===== src/rtl/message_scroller_if.sv =====
// Bundle of the scroller's control inputs and display-window outputs.
// The slave side is the scroller itself; the master side drives button,
// auto-scroll enable and direction, and observes the window.
interface message_scroller_if;
  logic        button;
  logic        auto_en;
  logic        dir;
  logic [15:0] chars;
  logic [3:0]  ptr;
  logic        step_pulse;

  modport master (
    output button, auto_en, dir,
    input  chars, ptr, step_pulse
  );

  modport slave (
    input  button, auto_en, dir,
    output chars, ptr, step_pulse
  );
endinterface


===== src/rtl/message_scroller.sv =====
// Message scroller: presents a 4-character window of a fixed message to the
// LED display path. The window moves one position per debounced button press
// or per auto-scroll timer tick, forward or backward, wrapping at both ends.
module message_scroller #(
  parameter int          MSG_LEN         = 16,
  parameter logic [63:0] MESSAGE         = 64'hFEDCBA9876543210,
  parameter int          DEBOUNCE_CYCLES = 4,
  parameter int          AUTO_PERIOD     = 16
) (
  input  logic              clk,
  input  logic              reset,
  message_scroller_if.slave bus
);

  localparam int                CNT_W       = (DEBOUNCE_CYCLES > 1) ? $clog2(DEBOUNCE_CYCLES) : 1;
  localparam logic [CNT_W-1:0]  CNT_LAST    = CNT_W'(DEBOUNCE_CYCLES - 1);
  localparam int                TMR_W       = $clog2(AUTO_PERIOD);
  localparam logic [TMR_W-1:0]  TMR_LAST    = TMR_W'(AUTO_PERIOD - 1);
  localparam logic [3:0]        PTR_LAST    = 4'(MSG_LEN - 1);
  // Window at ptr=0; MSG_LEN is at least 4, so no wrap is involved here.
  localparam logic [15:0]       RESET_CHARS = {MESSAGE[3:0], MESSAGE[7:4],
                                               MESSAGE[11:8], MESSAGE[15:12]};

  // Forward neighbour of an index, wrapping at the end of the message.
  function automatic logic [3:0] ptr_inc(input logic [3:0] p);
    return (p == PTR_LAST) ? 4'd0 : p + 4'd1;
  endfunction

  // Backward neighbour of an index, wrapping at the start of the message.
  function automatic logic [3:0] ptr_dec(input logic [3:0] p);
    return (p == 4'd0) ? PTR_LAST : p - 4'd1;
  endfunction

  // Character code stored at a message index.
  function automatic logic [3:0] char_at(input logic [3:0] idx);
    return MESSAGE[{idx, 2'b00} +: 4];
  endfunction

  // Four consecutive characters starting at p, leftmost digit first.
  function automatic logic [15:0] window(input logic [3:0] p);
    logic [3:0] p1;
    logic [3:0] p2;
    logic [3:0] p3;
    p1 = ptr_inc(p);
    p2 = ptr_inc(p1);
    p3 = ptr_inc(p2);
    return {char_at(p), char_at(p1), char_at(p2), char_at(p3)};
  endfunction

  logic             s1_q;
  logic             s2_q;
  logic             deb_level_q, deb_level_d;
  logic [CNT_W-1:0] deb_cnt_q,   deb_cnt_d;
  logic             deb_prev_q;
  logic [TMR_W-1:0] tmr_q,       tmr_d;
  logic [3:0]       ptr_q,       ptr_d;
  logic [15:0]      chars_q,     chars_d;
  logic             step_q,      step_d;
  logic             press_s;
  logic             tick_s;

  // Accept a new button level only after it has differed on DEBOUNCE_CYCLES consecutive edges.
  always_comb begin
    deb_level_d = deb_level_q;
    deb_cnt_d   = {CNT_W{1'b0}};
    if (s2_q != deb_level_q) begin
      if (deb_cnt_q == CNT_LAST) begin
        deb_level_d = s2_q;
        deb_cnt_d   = {CNT_W{1'b0}};
      end else begin
        deb_cnt_d   = deb_cnt_q + CNT_W'(1);
      end
    end else begin
      deb_cnt_d = {CNT_W{1'b0}};
    end
  end

  // Press on the debounced rising level, tick at the end of each auto period, and the resulting step/window.
  always_comb begin
    press_s = deb_level_q & ~deb_prev_q;
    tick_s  = bus.auto_en & (tmr_q == TMR_LAST);
    step_d  = press_s | tick_s;
    // A manual press restarts the auto period; disabling auto holds the timer at zero.
    if (!bus.auto_en || press_s || tick_s) begin
      tmr_d = {TMR_W{1'b0}};
    end else begin
      tmr_d = tmr_q + TMR_W'(1);
    end
    if (step_d) begin
      if (bus.dir) begin
        ptr_d = ptr_dec(ptr_q);
      end else begin
        ptr_d = ptr_inc(ptr_q);
      end
    end else begin
      ptr_d = ptr_q;
    end
    chars_d = window(ptr_d);
  end

  // State registers: synchroniser, debounce, edge history, timer and the registered window outputs.
  always_ff @(posedge clk or negedge reset) begin
    if (!reset) begin
      s1_q        <= 1'b0;
      s2_q        <= 1'b0;
      deb_level_q <= 1'b0;
      deb_cnt_q   <= {CNT_W{1'b0}};
      deb_prev_q  <= 1'b0;
      tmr_q       <= {TMR_W{1'b0}};
      ptr_q       <= 4'd0;
      chars_q     <= RESET_CHARS;
      step_q      <= 1'b0;
    end else begin
      s1_q        <= bus.button;
      s2_q        <= s1_q;
      deb_level_q <= deb_level_d;
      deb_cnt_q   <= deb_cnt_d;
      deb_prev_q  <= deb_level_q;
      tmr_q       <= tmr_d;
      ptr_q       <= ptr_d;
      chars_q     <= chars_d;
      step_q      <= step_d;
    end
  end

  assign bus.chars      = chars_q;
  assign bus.ptr        = ptr_q;
  assign bus.step_pulse = step_q;

endmodule


===== src/flat_wrapper.sv =====
// flat-port wrapper written by rule: the top's interface ports become plain ports
module message_scroller_flat 
#(
  parameter int          MSG_LEN         = 16,
  parameter logic [63:0] MESSAGE         = 64'hFEDCBA9876543210,
  parameter int          DEBOUNCE_CYCLES = 4,
  parameter int          AUTO_PERIOD     = 16
)
  (clk, reset, bus_button, bus_auto_en, bus_dir, bus_chars, bus_ptr, bus_step_pulse);
  message_scroller_if bus_i ();
  input  logic clk;
  input  logic reset;
  input wire logic [$bits(bus_i.button)-1:0] bus_button;
  input wire logic [$bits(bus_i.auto_en)-1:0] bus_auto_en;
  input wire logic [$bits(bus_i.dir)-1:0] bus_dir;
  output wire logic [$bits(bus_i.chars)-1:0] bus_chars;
  output wire logic [$bits(bus_i.ptr)-1:0] bus_ptr;
  output wire logic [$bits(bus_i.step_pulse)-1:0] bus_step_pulse;
  assign bus_i.button = bus_button;
  assign bus_i.auto_en = bus_auto_en;
  assign bus_i.dir = bus_dir;
  assign bus_chars = bus_i.chars;
  assign bus_ptr = bus_i.ptr;
  assign bus_step_pulse = bus_i.step_pulse;
  message_scroller #(.MSG_LEN(MSG_LEN), .MESSAGE(MESSAGE), .DEBOUNCE_CYCLES(DEBOUNCE_CYCLES), .AUTO_PERIOD(AUTO_PERIOD)) u_core (.clk(clk), .reset(reset), .bus(bus_i));
endmodule

===== config.mk =====
export PLATFORM = ihp-sg13g2
export DESIGN_NAME = message_scroller_flat
export DESIGN_NICKNAME = d
export VERILOG_FILES = /design/src/rtl/message_scroller_if.sv /design/src/rtl/message_scroller.sv /design/src/flat_wrapper.sv
export SDC_FILE = /design/constraint.sdc
export NUM_CORES = 1
export LEC_CHECK = 0
export ABC_AREA = 1
export BUFFER_PORTS_ARGS = -buffer_cell sg13g2_buf_2
export CELL_PAD_IN_SITES_DETAIL_PLACEMENT = 1
export CELL_PAD_IN_SITES_GLOBAL_PLACEMENT = 1
export CORE_MARGIN = 35
export CORE_UTILIZATION = 39
export DETAILED_ROUTE_END_ITERATION = 6
export GPL_ROUTABILITY_DRIVEN = 0
export MAX_ROUTING_LAYER = Metal4
export PLACE_DENSITY_LB_ADDON = 0.1
export SLEW_MARGIN = 20
export SYNTH_ARGS = -nofsm -noshare
export SYNTH_HDL_FRONTEND = slang
export SYNTH_SLANG_ARGS = --single-unit

===== constraint.sdc =====
create_clock -name clk -period 1.5 [get_ports clk]
set_clock_uncertainty 0.2 [all_clocks]
set_input_delay 0 -clock clk [delete_from_list [all_inputs] [get_ports clk]]
set_output_delay 0 -clock clk [all_outputs]
set_load 0.01 [all_outputs]

==> results of run 1 <==
-- sequential cells by signal (all words and copies together) (netlist names) --
| register | cells |
|---|---|
| u_core.bus.chars | 14 |
| u_core.tmr_q | 4 |
| u_core.deb_cnt_q | 2 |
| u_core.bus.step_pulse | 1 |
| u_core.deb_level_q | 1 |
| u_core.deb_prev_q | 1 |
| u_core.s1_q | 1 |
| u_core.s2_q | 1 |
-- critical path, delay by kind of cell (launching register included) --
family | cells | cell delay, ns
buf+inv | 2 | 0.20
simple gates | 9 | 0.68
flops | 1 | 0.21
-- through the flow --
stage | setup WS (ns) | hold slack [ns]
after floorplan | 0.2875 | -0.1678
after global placement | 0.1082 | -0.1081
after detailed placement | 0.09159 | -0.1074
after CTS | 0.07012 | 0.001293
after global routing | 0.0008853 | 0.01006
final | 0.1212 | -0.001277
-- cells by family (layout without fill, tap and decap cells) --
logic type,count (synthesis),in the layout
compound gates,2,2
xor+xnor,6,6
mux,1,1
flops,25,25
buf+inv,20,56
simple gates,51,51
-- path summary, 6_finish.rpt --
check | to | slack (ns)
max in group asynchronous | u_core.bus.chars[6] | 0.61
max | u_core.bus.chars[3] | 0.12
min reg2reg | u_core.s2_q | -0.001
min in group asynchronous | u_core.s1_q | 0.19
max reg2reg | u_core.bus.chars[3] | 0.12
min | u_core.s2_q | -0.001
-- cell usage after synthesis --
cell      instances  area share [%]
nand4_1           1            0.57
inv_2             1            0.38
nand3_1           8             3.8
nand2_1          20             7.7
nor2b_2           1            0.67
xnor2_1           5             3.8
nand2_2           5             2.9
nor2_2            1            0.57
nand2b_1          2            0.96
inv_1            13             3.7
and2_1            1            0.48
a21oi_1           2            0.96
mux2_1            1            0.96
nor3_1            3             1.4
xor2_1            1            0.77
dfrbpq_1         25              65
buf_1             6             2.3
nor2_1            9             3.4
-- cell type report --
type	count	area (um^2)
fillers	299	2210
flip-flops and latches	25	1225
multi-input cells	60	549.8
repair buffers	34	321.1
inverters	14	78.02
clock buffers	5	72.58
clock inverters	3	16.33
-- metal layers --
layer | share of wire [%] | wire length, um
Metal5 | 0 | 0
Metal2 | 56 | 1946
Metal3 | 44 | 1530
Metal4 | 0 | 0
-- timing repair --
item,CTS,global route
hold buffers,3,0
endpoints found under the setup margin,0,4
setup buffers,0,1
gates resized for setup,0,1
hold endpoints to repair,11,0
-- power by group --
group          internal, mW  switching, mW
registers              1.30         0.0916
clock network         0.129          0.139
logic                 0.344          0.449
total                  1.77          0.680
==> results.json, run 1 <==
{
  "synth_compound_area_share_pct": 0.9569,
  "path_cells": "nand2_2 -> nor2b_2 -> nand2_2 -> nand2_2 -> buf_2 -> nor2_1 -> nand2b_1 -> nand3_1 -> buf_1 -> nand3_1 -> nand2_1",
  "dp.cells": 129,
  "grt_pass1_wl_mm": 5.227,
  "slew_viol_final": 0,
  "hold_class": "reg2reg",
  "via_per_inst": 4.979,
  "r2r_start": "u_core.tmr_q[0]",
  "crit_top_cell": "nand2_2",
  "hold_viol": 1,
  "slew_headroom_pct": 90.61,
  "clkSinkCount": 25,
  "clock_path_buffers": 2,
  "syn-mean-instance-area_um2": 18.06,
  "drtAntennaViolNets": 0,
  "finalCritPeriodShare_pct": 91.92,
  "cts_max_level": 2,
  "path_class": "reg2reg",
  "die_x_um": 139.7,
  "cp.required_ns": 1.38,
  "nWellTaps": 0,
  "startpoint": "u_core.tmr_q[0]",
  "yosysWarnings": 1,
  "status": "finished with violations",
  "gr-usage-metal4_pct": 0,
  "grt.total_usage_pct": 3.442,
  "cts_made_buffers": 5,
  "synth_xor_area_share_pct": 4.593,
  "area_growth_pct": 19.33,
  "totalPowerFinal_mw": 2.451,
  "top_usage_layer": "Metal2",
  "p_per_area_nw_per_um2": 1083,
  "syn_nets": 110,
  "hold_slack_ns": -0.001277,
  "grt_antenna_before_repair": 0,
  "synth.ff_latch_count": 25,
  "grtUsagemetal3_pct": 4.099,
  "worstSetupEndpointType": "register",
  "die_h_um": 139.7,
  "insertedDiodeCount": 0,
  "synth_simple_gate_area_share_pct": 22.49,
  "cts_tree": "built",
  "port_buffers": 25,
  "coreArea_um2": 4473,
  "placed_area_um2": 2116,
  "timing.max_cap.violations": 0,
  "placementRows": 17,
  "p_leak_nw": 138.1,
  "drt_wl_total_mm": 3.476,
  "syn_inst": 105,
  "grt_use_metal2_pct": 6.054,
  "start_kind": "register",
  "tns_ns": 0,
  "ios": 26,
  "worst_path_largest_cell_delay_ns": 0.21,
  "drcViolationCount": 0,
  "grt-ovfl-total": 0,
  "final_nets": 145,
  "grt_pass1_vias": 783,
  "yosysSeqAreaShare_pct": 64.59,
  "synth_comb_area_leader": "simple AND/OR/NAND/NOR gates",
  "utilization_pct": 50.59,
  "critPathArrivalTime_ns": 1.26,
  "cp_slowest_cell": "dfrbpq_1",
  "finalInstanceArea_um2": 2263,
  "routedWlPerCell_um": 24.65,
  "hp-start": "u_core.s1_q",
  "muxShareOfSynthArea_pct": 0.9569,
  "routed-via-count": 702,
  "min_period_ns": 1.379,
  "clk_latency_ns": 0.19,
  "clkTransAtPathRegs_ns": 0.05,
  "dp_hpwl_mm": 2.812,
  "ys_types": 18,
  "firstDrtPassIters": 2,
  "drive_above_1_share_pct": 27.66,
  "die-area_um2": 19520,
  "layout_commonest_cell": "buf_2",
  "min_path_cells": 0,
  "fmax_ghz": 0.7253,
  "drtIter0Drc": 23,
  "peakVddDrop_v": 0.009170,
  "final_cell_mix": "buf_2, dfrbpq_1, nand2_1",
  "reg2reg_depth": 11,
  "violations": "hold timing",
  "root_buffer": "buf_4",
  "grt_max_degree": 9,
  "synth_area_um2": 1896,
  "worstMarginPinSlew_ns": 0.2353,
  "setup_viol": 0,
  "rsz0062_at_grt": "no",
  "instances_no_fill": 141,
  "start_util_pct": 42.39,
  "drv_fanout": 0,
  "crit_fanout": 7
}
(Power assumes the default switching activity.)
==> run 2: changes to the inputs <==
Settings changed: ABC_AREA 1 to unset, CORE_MARGIN 35 to 20.
==> run 2 against run 1 <==
Net effect:
- the run now ends clean
- via count is 6.0% lower
- register-to-register slack hardly changed
- worst hold slack better by 0.0059 ns
- critical path type unchanged
- largest cell class unchanged
==> results.json, run 2 <==
{
  "hold_viol": 0,
  "peakVddDrop_v": 0.005283,
  "drcViolationCount": 0,
  "status": "finished clean",
  "port_buffers": 25,
  "ys_types": 17,
  "grt_pass1_vias": 722,
  "finalCritPeriodShare_pct": 92.65,
  "synth_common_cells": "dfrbpq_1, xnor2_1, nand2_1, buf_1",
  "cts_max_level": 2,
  "setup_viol": 0,
  "grt-ovfl-total": 0,
  "slew_viol_final": 0,
  "worst_path_largest_cell_delay_ns": 0.24,
  "min_period_ns": 1.390,
  "worstSetupEndpointType": "register",
  "tns_ns": 0,
  "yosysSeqAreaShare_pct": 65.22,
  "synth.most_common_cell": "dfrbpq_1",
  "drtAntennaViolNets": 0,
  "ios": 26,
  "path_cells": "nand3_1 -> o21ai_1 -> buf_2 -> mux2_2 -> o21ai_1 -> xnor2_1",
  "drtIter0Drc": 11,
  "syn-mean-instance-area_um2": 21.10,
  "final_cell_mix": "buf_2, dfrbpq_1, xnor2_1",
  "grt_pass1_wl_mm": 4.766,
  "firstDrtPassIters": 2,
  "cp_slowest_cell": "dfrbpq_1",
  "r2r_start": "u_core.tmr_q[0]",
  "synth_area_um2": 1878,
  "final_nets": 130,
  "r2r_slack_ns": 0.11,
  "die_h_um": 109.4,
  "crit_top_cell": "o21ai_1",
  "drive_above_1_share_pct": 26.98,
  "post-place-ws_ns": 0.06727,
  "clock_path_buffers": 2,
  "clk_latency_ns": 0.20,
  "nWellTaps": 0,
  "grt_max_degree": 9,
  "syn_nets": 94,
  "hold_class": "reg2reg",
  "largest_register_ffs": 14,
  "worstMarginPinSlew_ns": 0.2117,
  "grt.total_usage_pct": 5.162,
  "drt_wl_total_mm": 2.922,
  "critPathArrivalTime_ns": 1.27,
  "startpoint": "u_core.tmr_q[0]",
  "via_per_inst": 5.238,
  "grt_antenna_before_repair": 0,
  "fmax_ghz": 0.7196,
  "start_util_pct": 42.28,
  "path_class": "reg2reg",
  "area_growth_pct": 18.16,
  "yosysTopAreaCellShare_pct": 65.22,
  "dp_hpwl_mm": 2.259,
  "insertedDiodeCount": 0,
  "clkSinkCount": 25,
  "cts_tree": "built",
  "clkTransAtPathRegs_ns": 0.07,
  "timing.max_cap.violations": 0,
  "coreArea_um2": 4442,
  "root_buffer": "buf_2",
  "layout_commonest_cell": "buf_2",
  "cts_made_buffers": 5,
  "synth_top_area_cell": "dfrbpq_1",
  "routedWlPerCell_um": 23.19,
  "drv_fanout": 0,
  "crit_fanout": 5,
  "totalPowerFinal_mw": 2.326,
  "hp-start": "u_core.s1_q",
  "synth.ff_latch_count": 25,
  "layout_setup_ws_ns": 0.1103,
  "p_per_area_nw_per_um2": 1048,
  "yosysWarnings": 1,
  "start_kind": "register",
  "syn_inst": 89,
  "synth-main-ff-cell": "dfrbpq_1",
  "placementRows": 17,
  "slew_headroom_pct": 91.56,
  "cp.required_ns": 1.38,
  "yosys-top-cells-area": "dfrbpq_1, xnor2_1, xor2_1, nand2_1, buf_1",
  "die-area_um2": 11970,
  "cts_resized": 0,
  "p_leak_nw": 142.8,
  "die_x_um": 109.4,
  "routed-via-count": 660,
  "rsz0062_at_grt": "no"
}
-- run 2: per-layer routing --
metal | up-vias | track usage, % | wire (um)
Metal1 | 364 | - | -
Metal2 | 293 | 9.174 | 1600
Metal3 | 3 | 6.022 | 1312
Metal4 | 0 | 0 | 9
Metal5 | - | - | 0
-- run 2: area by class of cell --
type,instances,area [um^2]
clock inverters,3,16.33
fillers,290,2223
repair buffers,38,359.3
flip-flops and latches,25,1225
clock buffers,5,45.36
inverters,6,32.66
multi-input cells,49,540.7
-- run 2: where the power goes --
group | total [mW] | switching, mW | internal (mW)
logic | 0.724 | 0.355 | 0.369
registers | 1.39 | 0.0989 | 1.29
clock network | 0.211 | 0.138 | 0.0730
total | 2.33 | 0.591 | 1.73
-- run 2: through the flow --
step	util [%]	hold WS [ns]	instance area (um^2)	std cells
CTS	49.75	0.007726	2210	125
global route	49.96	0.01098	2219	126
finish	49.96	0.004579	2219	126
global placement	46.90	-0.1088	2083	113
floorplan	-	-0.1678	1878	89
detailed placement	46.90	-0.1083	2083	113
-- run 2: path summary, 6_finish.rpt --
check,to,depth (start not counted)
max in group asynchronous,u_core.bus.chars[10],3
min in group asynchronous,u_core.bus.chars[15],2
max reg2reg,u_core.bus.chars[3],6
min reg2reg,u_core.s2_q,0
max,u_core.bus.chars[3],6
min,u_core.s2_q,0
-- run 2: cell families (layout without fill, tap and decap cells) --
kind of cell / Yosys count / in the layout / synth area share, %
AOI/OAI and AO/OA: 6 / 6 / 2.899
and+or+nand+nor: 24 / 24 / 10.43
xor gates and xnor gates: 16 / 16 / 12.37
DFF: 25 / 25 / 65.22
buffers and inverters: 15 / 52 / 5.990
muxes: 3 / 3 / 3.092
-- run 2: what timing repair did --
item / in CTS / in global routing
hold buffers: 4 / 0
hold endpoints to repair: 15 / 0
setup endpoints to repair: 0 / 2
setup buffers: 0 / 1
-- run 2: worst max-delay path, delay by kind of cell, from the launching register on --
kind,cells,cell delay (ns)
compound gates,2,0.24
simple gates,1,0.14
flops,1,0.24
buf+inv,1,0.12
xor+xnor,1,0.11
mux,1,0.21
==> run 3: changes to the inputs <==
Clock period 1.5 ns to 1.6 ns, I/O delays scaled along.
==> run 3 against run 2 <==
Net effect:
- sequential share of layout area is 0.41 points higher
- sequential power is 6% lower
- worst setup slack better by 0.085 ns
- first-iteration DRC count grew to 2.6 times the previous value
- critical path depth is 1 lower
- die area stayed put
- register-to-register slack better by 0.09 ns
- final area is 0.74% lower
- combinational power is 6.9% lower
- total power is 6.4% lower
- utilization is 0.37 points lower
- critical endpoint is now u_core.bus.chars[2]
==> results.json, run 3 (synthesized netlist as in run 2, its figures left out) <==
{
  "status": "finished clean",
  "layout_setup_ws_ns": 0.1954,
  "tns_ns": 0,
  "drtIter0Drc": 29,
  "final_cell_mix": "buf_2, dfrbpq_1, xnor2_1",
  "hp-start": "u_core.s1_q",
  "startpoint": "u_core.tmr_q[0]",
  "routedWlPerCell_um": 24.10,
  "rsz0062_at_grt": "no",
  "path_cells": "nand3_1 -> o21ai_1 -> mux2_2 -> o21ai_1 -> and2_1",
  "clk_latency_ns": 0.21,
  "drv_fanout": 0,
  "fmax_ghz": 0.7119,
  "drt_wl_total_mm": 2.988,
  "hold_slack_ns": 0.005515,
  "metal3_length_mm": 1.329,
  "fill_cells": 295,
  "pwr-share-comb_pct": 31.0,
  "hold_viol": 0,
  "largest_register_ffs": 14,
  "p_clk_share_pct": 9.2,
  "crit_top_cell": "o21ai_1",
  "worstMarginPinSlew_ns": 0.2253,
  "die_x_um": 109.4,
  "p_sw_share_pct": 25.76,
  "start_util_pct": 42.28,
  "p_leak_nw": 141.3,
  "drtAntennaViolNets": 0,
  "cts_resized": 0,
  "p_sw_mw": 0.5608,
  "seq_power_share_pct": 59.9,
  "hold_class": "reg2reg",
  "critPathArrivalTime_ns": 1.29,
  "cp_slowest_cell": "mux2_2",
  "firstDrtPassIters": 3,
  "wl_metal4_um": 0,
  "grt_pass1_wl_mm": 4.665,
  "finalCritPeriodShare_pct": 87.79,
  "die-area_um2": 11970,
  "instances_no_fill": 124,
  "ff_latch_area_um2": 1225,
  "drt-metal2-wl_mm": 1.659,
  "clkSinkCount": 25,
  "peakVddDrop_v": 0.005521,
  "die_h_um": 109.4,
  "via_per_inst": 5.121,
  "ios": 26,
  "post-place-ws_ns": 0.2033,
  "grt_pass1_vias": 728,
  "path_class": "reg2reg",
  "worstSetupEndpointType": "register",
  "p_int_mw": 1.616,
  "worst_path_largest_cell_delay_ns": 0.26,
  "coreArea_um2": 4442,
  "grt-ovfl-total": 0,
  "r2r_start": "u_core.tmr_q[0]",
  "cts_made_buffers": 5,
  "placed_area_um2": 2076,
  "final_nets": 128,
  "cp_num_buf_inv": 0,
  "placementRows": 17,
  "slew_viol_final": 0,
  "path_delay_family": "compound AO/OA/AOI/OAI gates",
  "setup_viol": 0,
  "crit_fanout": 5,
  "cts_tree": "built",
  "min_period_ns": 1.405,
  "insertedDiodeCount": 0,
  "cp.required_ns": 1.49,
  "root_buffer": "buf_2",
  "cts_max_level": 2,
  "dp.cells": 112,
  "drcViolationCount": 0,
  "area_growth_pct": 17.29,
  "port_buffers": 25,
  "utilization_pct": 49.59,
  "slew_headroom_pct": 91.01,
  "totalPowerFinal_mw": 2.177,
  "r2r_slack_ns": 0.20,
  "multi_input_area_um2": 540.7,
  "start_kind": "register",
  "nWellTaps": 0,
  "grt_antenna_before_repair": 0,
  "clkTransAtPathRegs_ns": 0.07,
  "p_per_area_nw_per_um2": 988.5,
  "layout_commonest_cell": "buf_2",
  "drive_above_1_share_pct": 26.61,
  "clock_path_buffers": 2,
  "routed-via-count": 635,
  "timing.max_cap.violations": 0,
  "grt_max_degree": 9,
  "dp_hpwl_mm": 2.359,
  "finalInstanceArea_um2": 2203,
  "grt.total_usage_pct": 5.103
}
run 3: cell types whose count changed in the layout (fill, tap and decap cells not counted), sizes merged:
cell / before / now
buf: 39 / 37
run 3: per-layer routing:
metal / up-vias / GRT usage (%) / part of all wire (%)
Metal4: 0 / 0 / 0
Metal3: 0 / 6.200 / 44
Metal2: 275 / 8.737 / 56
Metal1: 360 / - / -
Metal5: - / - / 0
run 3: timing repair:
item,CTS,global route
setup buffers,0,0
hold buffers,4,0
hold endpoints to repair,14,0
run 3: final cells by class:
type                       instances  area share [%]
clock buffer                       5           2.059
clock inverter                     3          0.7414
inverter                           6           1.483
multi-input combinational         49           24.55
sequential                        25           55.60
timing repair buffer              36           15.57
run 3: power by group through the flow:
| stage | Sequential [mW] | Combinational, mW | Clock [mW] |
|---|---|---|---|
| after CTS | 1.31 | 0.699 | 0.209 |
| final | 1.30 | 0.674 | 0.200 |
| after detailed placement | 1.32 | 0.690 | 0 |
| after global placement | 1.32 | 0.671 | 0 |
| after floorplan | 1.34 | 0.405 | 0 |
| after global routing | 1.32 | 0.754 | 0.232 |
run 3: worst paths after layout:
| kind | cells past startpoint | end |
|---|---|---|
| max in group asynchronous | 3 | u_core.bus.chars[1] |
| worst min-delay path | 0 | u_core.s2_q |
| worst min register to register | 0 | u_core.s2_q |
| worst max-delay path | 5 | u_core.bus.chars[2] |
| min in group asynchronous | 2 | u_core.bus.chars[15] |
| worst max register to register | 5 | u_core.bus.chars[2] |
